===== src/rtl/serial_add_sequencer.sv =====
// Operand FIFO plus single-op issue FSM in front of serial_adder: one start pulse per pair,
// result held on a valid/ready port. Optional WAIT timeout is built when SEQ_TIMEOUT_EN is defined.
module serial_add_sequencer #(
  parameter int WIDTH   = 16,
  parameter int DEPTH   = 4,
  parameter int TIMEOUT = 64
) (
  input  logic                     clk,
  input  logic                     reset,
  input  logic                     in_valid,
  output logic                     in_ready,
  input  logic [WIDTH-1:0]         in_a,
  input  logic [WIDTH-1:0]         in_b,
  output logic                     add_start,
  output logic [WIDTH-1:0]         add_a,
  output logic [WIDTH-1:0]         add_b,
  input  logic [WIDTH-1:0]         add_sum,
  input  logic                     add_done,
  output logic                     res_valid,
  input  logic                     res_ready,
  output logic [WIDTH-1:0]         res_sum,
  output logic [$clog2(DEPTH):0]   fifo_count,
  output logic                     busy,
  output logic                     timeout_err,
  output logic [1:0]               dbg_state
);

  // Both ports use valid/ready: a transfer happens on a rising edge where valid and ready
  // are both 1; valid and data stay stable until that edge, and ready never depends on valid.

  localparam int AW = $clog2(DEPTH);
  localparam int PW = AW + 1;

  typedef enum logic [1:0] {
    IDLE  = 2'd0,
    ISSUE = 2'd1,
    WAIT  = 2'd2,
    HOLD  = 2'd3
  } state_t;

  state_t              state;
  logic [2*WIDTH-1:0]  mem [DEPTH];
  logic [PW-1:0]       wr_ptr;
  logic [PW-1:0]       rd_ptr;
  logic                full;
  logic                empty;
  logic                push;
  logic                pop;
  logic [2*WIDTH-1:0]  head;
  logic                done_q;
  logic                done_rise;

  // The extra pointer bit distinguishes full from empty when the index bits match.
  assign full       = (wr_ptr[PW-1] != rd_ptr[PW-1]) && (wr_ptr[AW-1:0] == rd_ptr[AW-1:0]);
  assign empty      = (wr_ptr == rd_ptr);
  assign in_ready   = !full;
  assign push       = in_valid && in_ready;
  assign pop        = (state == ISSUE);
  assign head       = mem[rd_ptr[AW-1:0]];
  assign fifo_count = wr_ptr - rd_ptr;
  assign busy       = (state != IDLE);
  assign dbg_state  = state;
  assign done_rise  = add_done && !done_q;

  always_ff @(posedge clk) begin
    if (push) begin
      mem[wr_ptr[AW-1:0]] <= {in_a, in_b};
    end
  end

  always_ff @(posedge clk or negedge reset) begin
    if (!reset) begin
      wr_ptr <= '0;
      rd_ptr <= '0;
    end else begin
      if (push) begin
        wr_ptr <= wr_ptr + 1'b1;
      end
      if (pop) begin
        rd_ptr <= rd_ptr + 1'b1;
      end
    end
  end

`ifdef SEQ_TIMEOUT_EN
  localparam int CW = $clog2(TIMEOUT + 1);
  logic [CW-1:0] wait_cnt;
`else
  logic unused_timeout;
  assign unused_timeout = (TIMEOUT == 0);
  assign timeout_err    = 1'b0;
`endif

  always_ff @(posedge clk or negedge reset) begin
    if (!reset) begin
      state     <= IDLE;
      add_start <= 1'b0;
      add_a     <= '0;
      add_b     <= '0;
      res_valid <= 1'b0;
      res_sum   <= '0;
      done_q    <= 1'b0;
`ifdef SEQ_TIMEOUT_EN
      wait_cnt    <= '0;
      timeout_err <= 1'b0;
`endif
    end else begin
      done_q    <= add_done;
      add_start <= 1'b0;
      case (state)
        IDLE: begin
          // Operands are registered on entry so they are valid alongside the start pulse.
          if (!empty) begin
            state     <= ISSUE;
            add_start <= 1'b1;
            add_a     <= head[2*WIDTH-1:WIDTH];
            add_b     <= head[WIDTH-1:0];
          end
        end
        ISSUE: begin
          state <= WAIT;
`ifdef SEQ_TIMEOUT_EN
          wait_cnt <= '0;
`endif
        end
        WAIT: begin
          if (done_rise) begin
            res_sum   <= add_sum;
            res_valid <= 1'b1;
            state     <= HOLD;
          end
`ifdef SEQ_TIMEOUT_EN
          else if (wait_cnt == CW'(TIMEOUT - 1)) begin
            res_sum     <= '0;
            res_valid   <= 1'b1;
            timeout_err <= 1'b1;
            state       <= HOLD;
          end else begin
            wait_cnt <= wait_cnt + 1'b1;
          end
`endif
        end
        HOLD: begin
          if (res_ready) begin
            res_valid <= 1'b0;
            state     <= IDLE;
          end
        end
        default: state <= IDLE;
      endcase
    end
  end

endmodule


===== config.mk =====
export PLATFORM = asap7
export DESIGN_NAME = serial_add_sequencer
export DESIGN_NICKNAME = d
export VERILOG_FILES = /design/src/rtl/serial_add_sequencer.sv
export SDC_FILE = /design/constraint.sdc
export NUM_CORES = 1
export LEC_CHECK = 0
export ABC_AREA = 1
export BUFFER_PORTS_ARGS = -buffer_cell BUFx2_ASAP7_75t_R
export CAP_MARGIN = 0
export CORE_ASPECT_RATIO = 0.75
export CORE_UTILIZATION = 30
export CORNER = BC
export DETAILED_ROUTE_END_ITERATION = 8
export PLACE_DENSITY = 0.56
export SLEW_MARGIN = 0
export SYNTH_ARGS = -nofsm -noshare
export SYNTH_HDL_FRONTEND = slang
export SYNTH_SLANG_ARGS = --single-unit

===== constraint.sdc =====
# times in ps, capacitances in fF
create_clock -name clk -period 190 [get_ports clk]
set_clock_uncertainty 10 [all_clocks]
set_input_delay 19 -clock clk [delete_from_list [all_inputs] [get_ports clk]]
set_output_delay 19 -clock clk [all_outputs]
set_load 10 [all_outputs]

==> results of run 1 <==
-- layout make-up --
cell class              count  area (um^2)
fillers                  2440        298.2
multi-input cells         653        80.83
flip-flops and latches    187        59.69
repair buffers            423        42.24
inverters                 194        8.719
clock buffers              21        6.853
well taps                 181        5.278
tie cells                  60        2.624
clock inverters            11        1.531
-- metal layers --
layer,track usage [%],vias up
M4,2.005,108
M5,1.449,0
M7,0,-
M6,0,0
M1,-,4320
M2,18.54,6215
M3,15.56,414
-- cells by family (layout without fill, tap and decap cells) --
family	count (synthesis)	count (layout)	share of synthesized area, %
AO/OA/AOI/OAI	313	313	23.17
XOR/XNOR	10	10	1.047
adder cells (fa/ha/maj)	1	1	0.1332
buffers and inverters	313	649	11.76
flip-flops	187	187	38.96
other	2	60	0.05709
AND/OR/NAND/NOR	329	329	24.87
-- worst min-delay path by stage --
stage / end / depth (start not counted) / start / slack, ps
floorplan: add_a[0] / 0 / reset / -8
global placement: done_q / 1 / add_done / 12
detailed placement: done_q / 1 / add_done / 12
CTS: res_sum[9] / 6 / add_sum[9] / 0.01
global route: res_sum[9] / 6 / add_sum[9] / 2
finish: mem[2][2] / 6 / in_b[2] / 3
-- tightest hold or removal path, cell delays in order --
cell	delay [ps]
BUFx2	10
BUFx2	12
BUFx2	12
BUFx2	19
NAND3x2	13
NAND2x1	5
-- cell usage after synthesis, drive strengths merged --
library cell,n,area (um^2)
FA,1,0.2041
AOI22,32,4.666
XOR2,5,0.8019
DFFHQN,128,37.32
AND2,3,0.2624
NAND3,128,20.53
NAND2,139,12.16
NOR2,42,3.674
BUF,119,9.521
DFFASRHQN,59,22.37
INV,194,8.500
AND3,17,1.487
XNOR2,5,0.8019
OA21,33,3.368
AOI21,66,7.698
AO21,50,4.374
TIELO,1,0.04374
OAI21,132,15.40
TIEHI,1,0.04374
-- state kept, by name, indices dropped and copies added (netlist names), 2 cells and up --
register and count:
mem 128, res_sum 16, rd_ptr 3, dbg_state 2, add_b 16, add_a 16
wr_ptr 3
-- placed cells by master (no fill, tap or decap) --
cell and count:
BUFx8 1, CKINVDCx6p67 2, DFFHQNx1 128, INVx1 185, AND2x4 1, NAND3x2 35, NOR2x2 6, AOI21x1 66
OAI21x1 132, AO21x1 50, BUFx12f 34, BUFx24 3, DFFASRHQNx1 59, BUFx2 273, BUFx10 1, BUFx6f 54
INVx4 4, XOR2x2 5, AOI22x1 32, INVx2 4, TIEHIx1 59, INVx8 1, NAND3x1 93, INVx5 1
BUFx12 1, XNOR2x2 5, AND2x2 2, INVx6 1, NAND2x1 132, BUFx3 61, NOR2x1 36, FAx1 1
OA21x2 33, BUFx16f 16, TIELOx1 1, NAND2x2 7, AND3x1 17, INVx3 7
-- power breakdown --
| part | internal, mW | total [mW] | switching [mW] |
|---|---|---|---|
| registers | 2.77 | 3.01 | 0.243 |
| clock network | 1.10 | 1.81 | 0.714 |
| logic | 3.17 | 8.12 | 4.96 |
-- stage by stage --
step | cell area [um^2] | hold WS [ps] | power [mW] | setup TNS, ps
finish | 207.8 | 3.125 | 12.95 | -5737
CTS | 202.4 | 0.01298 | 12.73 | -5266
global route | 207.8 | 2.189 | 13.37 | -6698
detailed placement | 172.4 | 12.30 | 10.12 | -1055
global placement | 172.4 | 12.27 | 10.09 | -571.9
floorplan | 156.7 | -7.904 | 8.724 | -3896
-- timing repair --
| action | in CTS | in global routing |
|---|---|---|
| hold buffers | 170 | 0 |
| setup endpoints to repair | 172 | 183 |
| setup buffers | 24 | 10 |
| gates resized for setup | 104 | 65 |
| pin swaps | 32 | 54 |
| endpoints found under the hold margin | 209 | 0 |
| gates cloned | 10 | 1 |
==> flow_summary.yaml, run 1 <==
routing:
  wl_m3_um: 1867
  drtIter0Drc: 177
  drc_errors: 0
  viasPerCell: 6.391
  m2_length_um: 1641
  ant_nets: 0
  top_layer_used: "M5"
  first_pass_iters: 6
  drt-total-wl_um: 3803
  wl_m4_um: 206
  vias: 11060
  wire_per_inst_um: 2.198
final_layout:
  drive_gt1_share_pct: 36.02
  fin_cells: 1730
  num_antenna_cells: 0
  syn_to_final_growth_pct: 35.60
  final_nets: 1590
  utilization_pct: 41.06
die:
  core_um2: 506.0
  die_h_um: 21.57
  dieArea_um2: 606.0
  num_rows: 72
  initial_core_util_pct: 30.28
  die_x_um: 28.10
  ios: 111
status:
  status: "finished with violations"
  violations: "negative setup slack"
yosys:
  ys_seq_area_share_pct: 38.96
  syn_inst: 1155
  synth-seq-cells: 187
  yosysUniqueCellTypes: 24
  syn_avg_cell_area_um2: 0.1327
  syn-cell-area_um2: 153.2
  ys_warn_count: 1
worst_setup_path:
  crit_path_end: "fifo_count[1]"
  crit_chain: "BUFx3 -> BUFx6f -> NAND2x2 -> FAx1 -> INVx1 -> BUFx6f"
  critPathBufInv: 4
  r2r_setup_slack_ps: -42
  crit_required_ps: 161
  cpLargestDelayFamily: "buffers and inverters"
  reg2reg_depth: 9
  worstPathMaxFanout: 2
  crit_path_end_kind: "primary output"
  reg2reg_to: "mem[3][21]"
  crit_start: "wr_ptr[0]"
  r2r_start: "wr_ptr[0]"
  cpMostUsedCell: "BUFx6f"
  cpMaxStageDelayCell: "DFFASRHQNx1"
  startpoint_type: "flip-flop"
  crit_cells: 6
  worst-setup-path-type: "flip-flop to primary output"
  slowest_delay_ps: 44
  arrival_ps: 215
global_route:
  grt_start_max_net_pins: 46
  grtUsageTotal_pct: 7.730
  grt_pass1_wl_um: 5774
  grt_pass1_vias: 10420
  grt-ovfl-total: 0
sta:
  worst_pin_slew_ps: 217.8
  rsz0062_at_grt: "yes"
  drv_slew: 0
  post-route-period-util_pct: 128.6
  fmax_ghz: 4.092
  worst_slack_ps: -54.36
  setup_violations: 170
  fin_crit_ps: 244.4
  hold_viol_final: 0
  relSlewSlack_pct: 31.95
placement:
  numPlacedInstances: 1491
  post-place-ws_ps: -10.89
  hpwl_um: 2564
  gp_congestion: 0.5569
  io_buffers: 109
worst_hold_path:
  min_path_type: "primary input to flip-flop"
clocking:
  htree_levels: 4
  cts.reportedPaths.clkPinSlew_ps: 13
  insertion_delay_ps: 66
  clock_sinks: 187
  cts_buffers: 17
  cts_tree: "built"
  root_buffer: "BUFx8"
  clock_path_buffers: 2
power:
  power.density_nw_per_um2: 62320
  ir_drop_mv: 23.06
  leakagePower_nw: 123.2
job:
  max-cap-violations: 0
No activity file was read; power rests on OpenSTA's default activity.
==> run 2: changes to the inputs <==
--- a/config.mk
+++ b/config.mk
@@ -9,10 +9,10 @@
 export BUFFER_PORTS_ARGS = -buffer_cell BUFx2_ASAP7_75t_R
 export CAP_MARGIN = 0
 export CORE_ASPECT_RATIO = 0.75
-export CORE_UTILIZATION = 30
+export CORE_UTILIZATION = 50
 export CORNER = BC
 export DETAILED_ROUTE_END_ITERATION = 8
-export PLACE_DENSITY = 0.56
+export PLACE_DENSITY = 0.79
 export SLEW_MARGIN = 0
 export SYNTH_ARGS = -nofsm -noshare
 export SYNTH_HDL_FRONTEND = slang
==> flow_summary.yaml, run 2 (synthesis gave the netlist of run 1 again) <==
status:
  status: "finished with violations"
  violations: "negative setup slack"
final_layout:
  regArea_um2: 59.69
  utilization_pct: 66.16
  drive_gt1_share_pct: 33.81
  layout_common_cells: "266 x BUFx2, 185 x INVx1, 133 x NAND2x1, 132 x OAI21x1, 128 x DFFHQNx1"
  final_common_cell: "BUFx2"
  final_nets: 1567
  num_antenna_cells: 0
  syn_to_final_growth_pct: 29.16
  multiInputGateArea_um2: 78.70
  largest_register_ffs: 128
  nFillCells: 1350
  finalInstanceArea_um2: 197.9
routing:
  drt-total-wl_um: 3477
  wl_m3_um: 1806
  ant_nets: 0
  wl_m4_um: 299
  drtIter0Drc: 152
  wire_per_inst_um: 2.125
  vias: 11140
  m2_length_um: 1293
  first_pass_iters: 4
  viasPerCell: 6.808
  drc_errors: 0
global_route:
  grt_pass1_vias: 10610
  grt_start_max_net_pins: 31
  grtUsageTotal_pct: 11.11
  grt_pass1_wl_um: 5385
  grt-ovfl-total: 0
clocking:
  root_buffer: "BUFx4"
  clock_sinks: 187
  insertion_delay_ps: 65
  htree_levels: 4
  clock_path_buffers: 2
  cts_buffers: 17
  cts.reportedPaths.clkPinSlew_ps: 13
  cts_tree: "built"
worst_setup_path:
  worst-setup-path-type: "flip-flop to primary output"
  reg2reg_to: "mem[0][25]"
  crit_required_ps: 161
  r2r_start: "wr_ptr[0]"
  arrival_ps: 207
  crit_start: "wr_ptr[0]"
  worstPathMaxFanout: 4
  reg2reg_depth: 10
  crit_path_end: "fifo_count[1]"
  crit_path_end_kind: "primary output"
  r2r_setup_slack_ps: -44
  startpoint_type: "flip-flop"
power:
  power_mw: 12.19
  power.density_nw_per_um2: 61610
  ir_drop_mv: 24.49
  leakagePower_nw: 116.4
sta:
  whs_ps: 3.185
  fmax_ghz: 4.230
  drv_slew: 0
  fin_crit_ps: 236.4
  setup_violations: 169
  rsz0062_at_grt: "yes"
  hold_viol_final: 0
  worst_slack_ps: -46.41
  relSlewSlack_pct: 73.41
  worst_pin_slew_ps: 85.10
  post-route-period-util_pct: 124.4
worst_hold_path:
  min_path_type: "primary input to flip-flop"
placement:
  gp_congestion: 0.5622
  hpwl_um: 2209
  dpl_cell_area_um2: 168.3
  post-place-ws_ps: -11.09
  io_buffers: 109
die:
  num_rows: 55
  core_um2: 299.1
  dieArea_um2: 381.2
  ios: 111
  die_x_um: 22.21
  initial_core_util_pct: 51.23
  die_h_um: 17.16
job:
  max-cap-violations: 0
-- run 2: cell types whose count changed in the layout (fill, tap and decap cells not counted), moves of 6 or more --
cell | before | now
BUFx2 | 273 | 266
NAND3x1 | 93 | 107
BUFx12f | 34 | 28
BUFx16f | 16 | 0
BUFx10 | 1 | 16
BUFx3 | 61 | 48
NAND3x2 | 35 | 21
-- run 2: worst max-delay path, stage by stage (launching register included) --
cell         delay [ps]
DFFASRHQNx1          50
BUFx3                20
NAND2x2              10
FAx1                 33
INVx1                13
BUFx6f               18
-- run 2: power by group --
group	switching, mW	internal [mW]	leakage (nW)
clock network	0.552	0.739	4.92
registers	0.250	2.77	27.1
logic	4.84	3.04	84.3
-- run 2: layout make-up --
type / count / share of cell area (%)
Multi-Input combinational cell: 653 / 39.77
Sequential cell: 187 / 30.16
Timing Repair Buffer: 400 / 19.99
Inverter: 194 / 4.398
Clock buffer: 28 / 2.579
Tap cell: 110 / 1.621
Tie cell: 60 / 1.326
Clock inverter: 4 / 0.1547
-- run 2: per-layer routing --
metal,GRT usage [%],vias up
M7,0,-
M4,2.392,108
M3,23.56,597
M5,2.210,2
M2,25.76,6142
M1,-,4289
M6,0,0
-- run 2: what timing repair did --
action / CTS / global route
resized for setup: 110 / 43
hold endpoints to repair: 208 / 1
gates cloned: 15 / 1
hold buffers: 159 / 1
setup buffers: 17 / 12
pin swaps: 13 / 42
setup endpoints to repair: 168 / 189
-- run 2: worst min-delay path by stage --
stage	from	end	slack, ps	depth (start not counted)
floorplan	reset	add_a[0]	-8	0
global route	add_sum[10]	res_sum[10]	0.04	6
global placement	add_done	done_q	12	1
detailed placement	add_done	done_q	12	1
finish	in_b[11]	mem[0][11]	3	6
CTS	in_b[6]	mem[1][6]	0.3	6
-- run 2: through the flow --
stage	TNS, ps	cells
after floorplan	-3896	1213
after global placement	-816.5	1403
after detailed placement	-1082	1403
after CTS	-4121	1626
after global routing	-7272	1636
final	-6186	1636
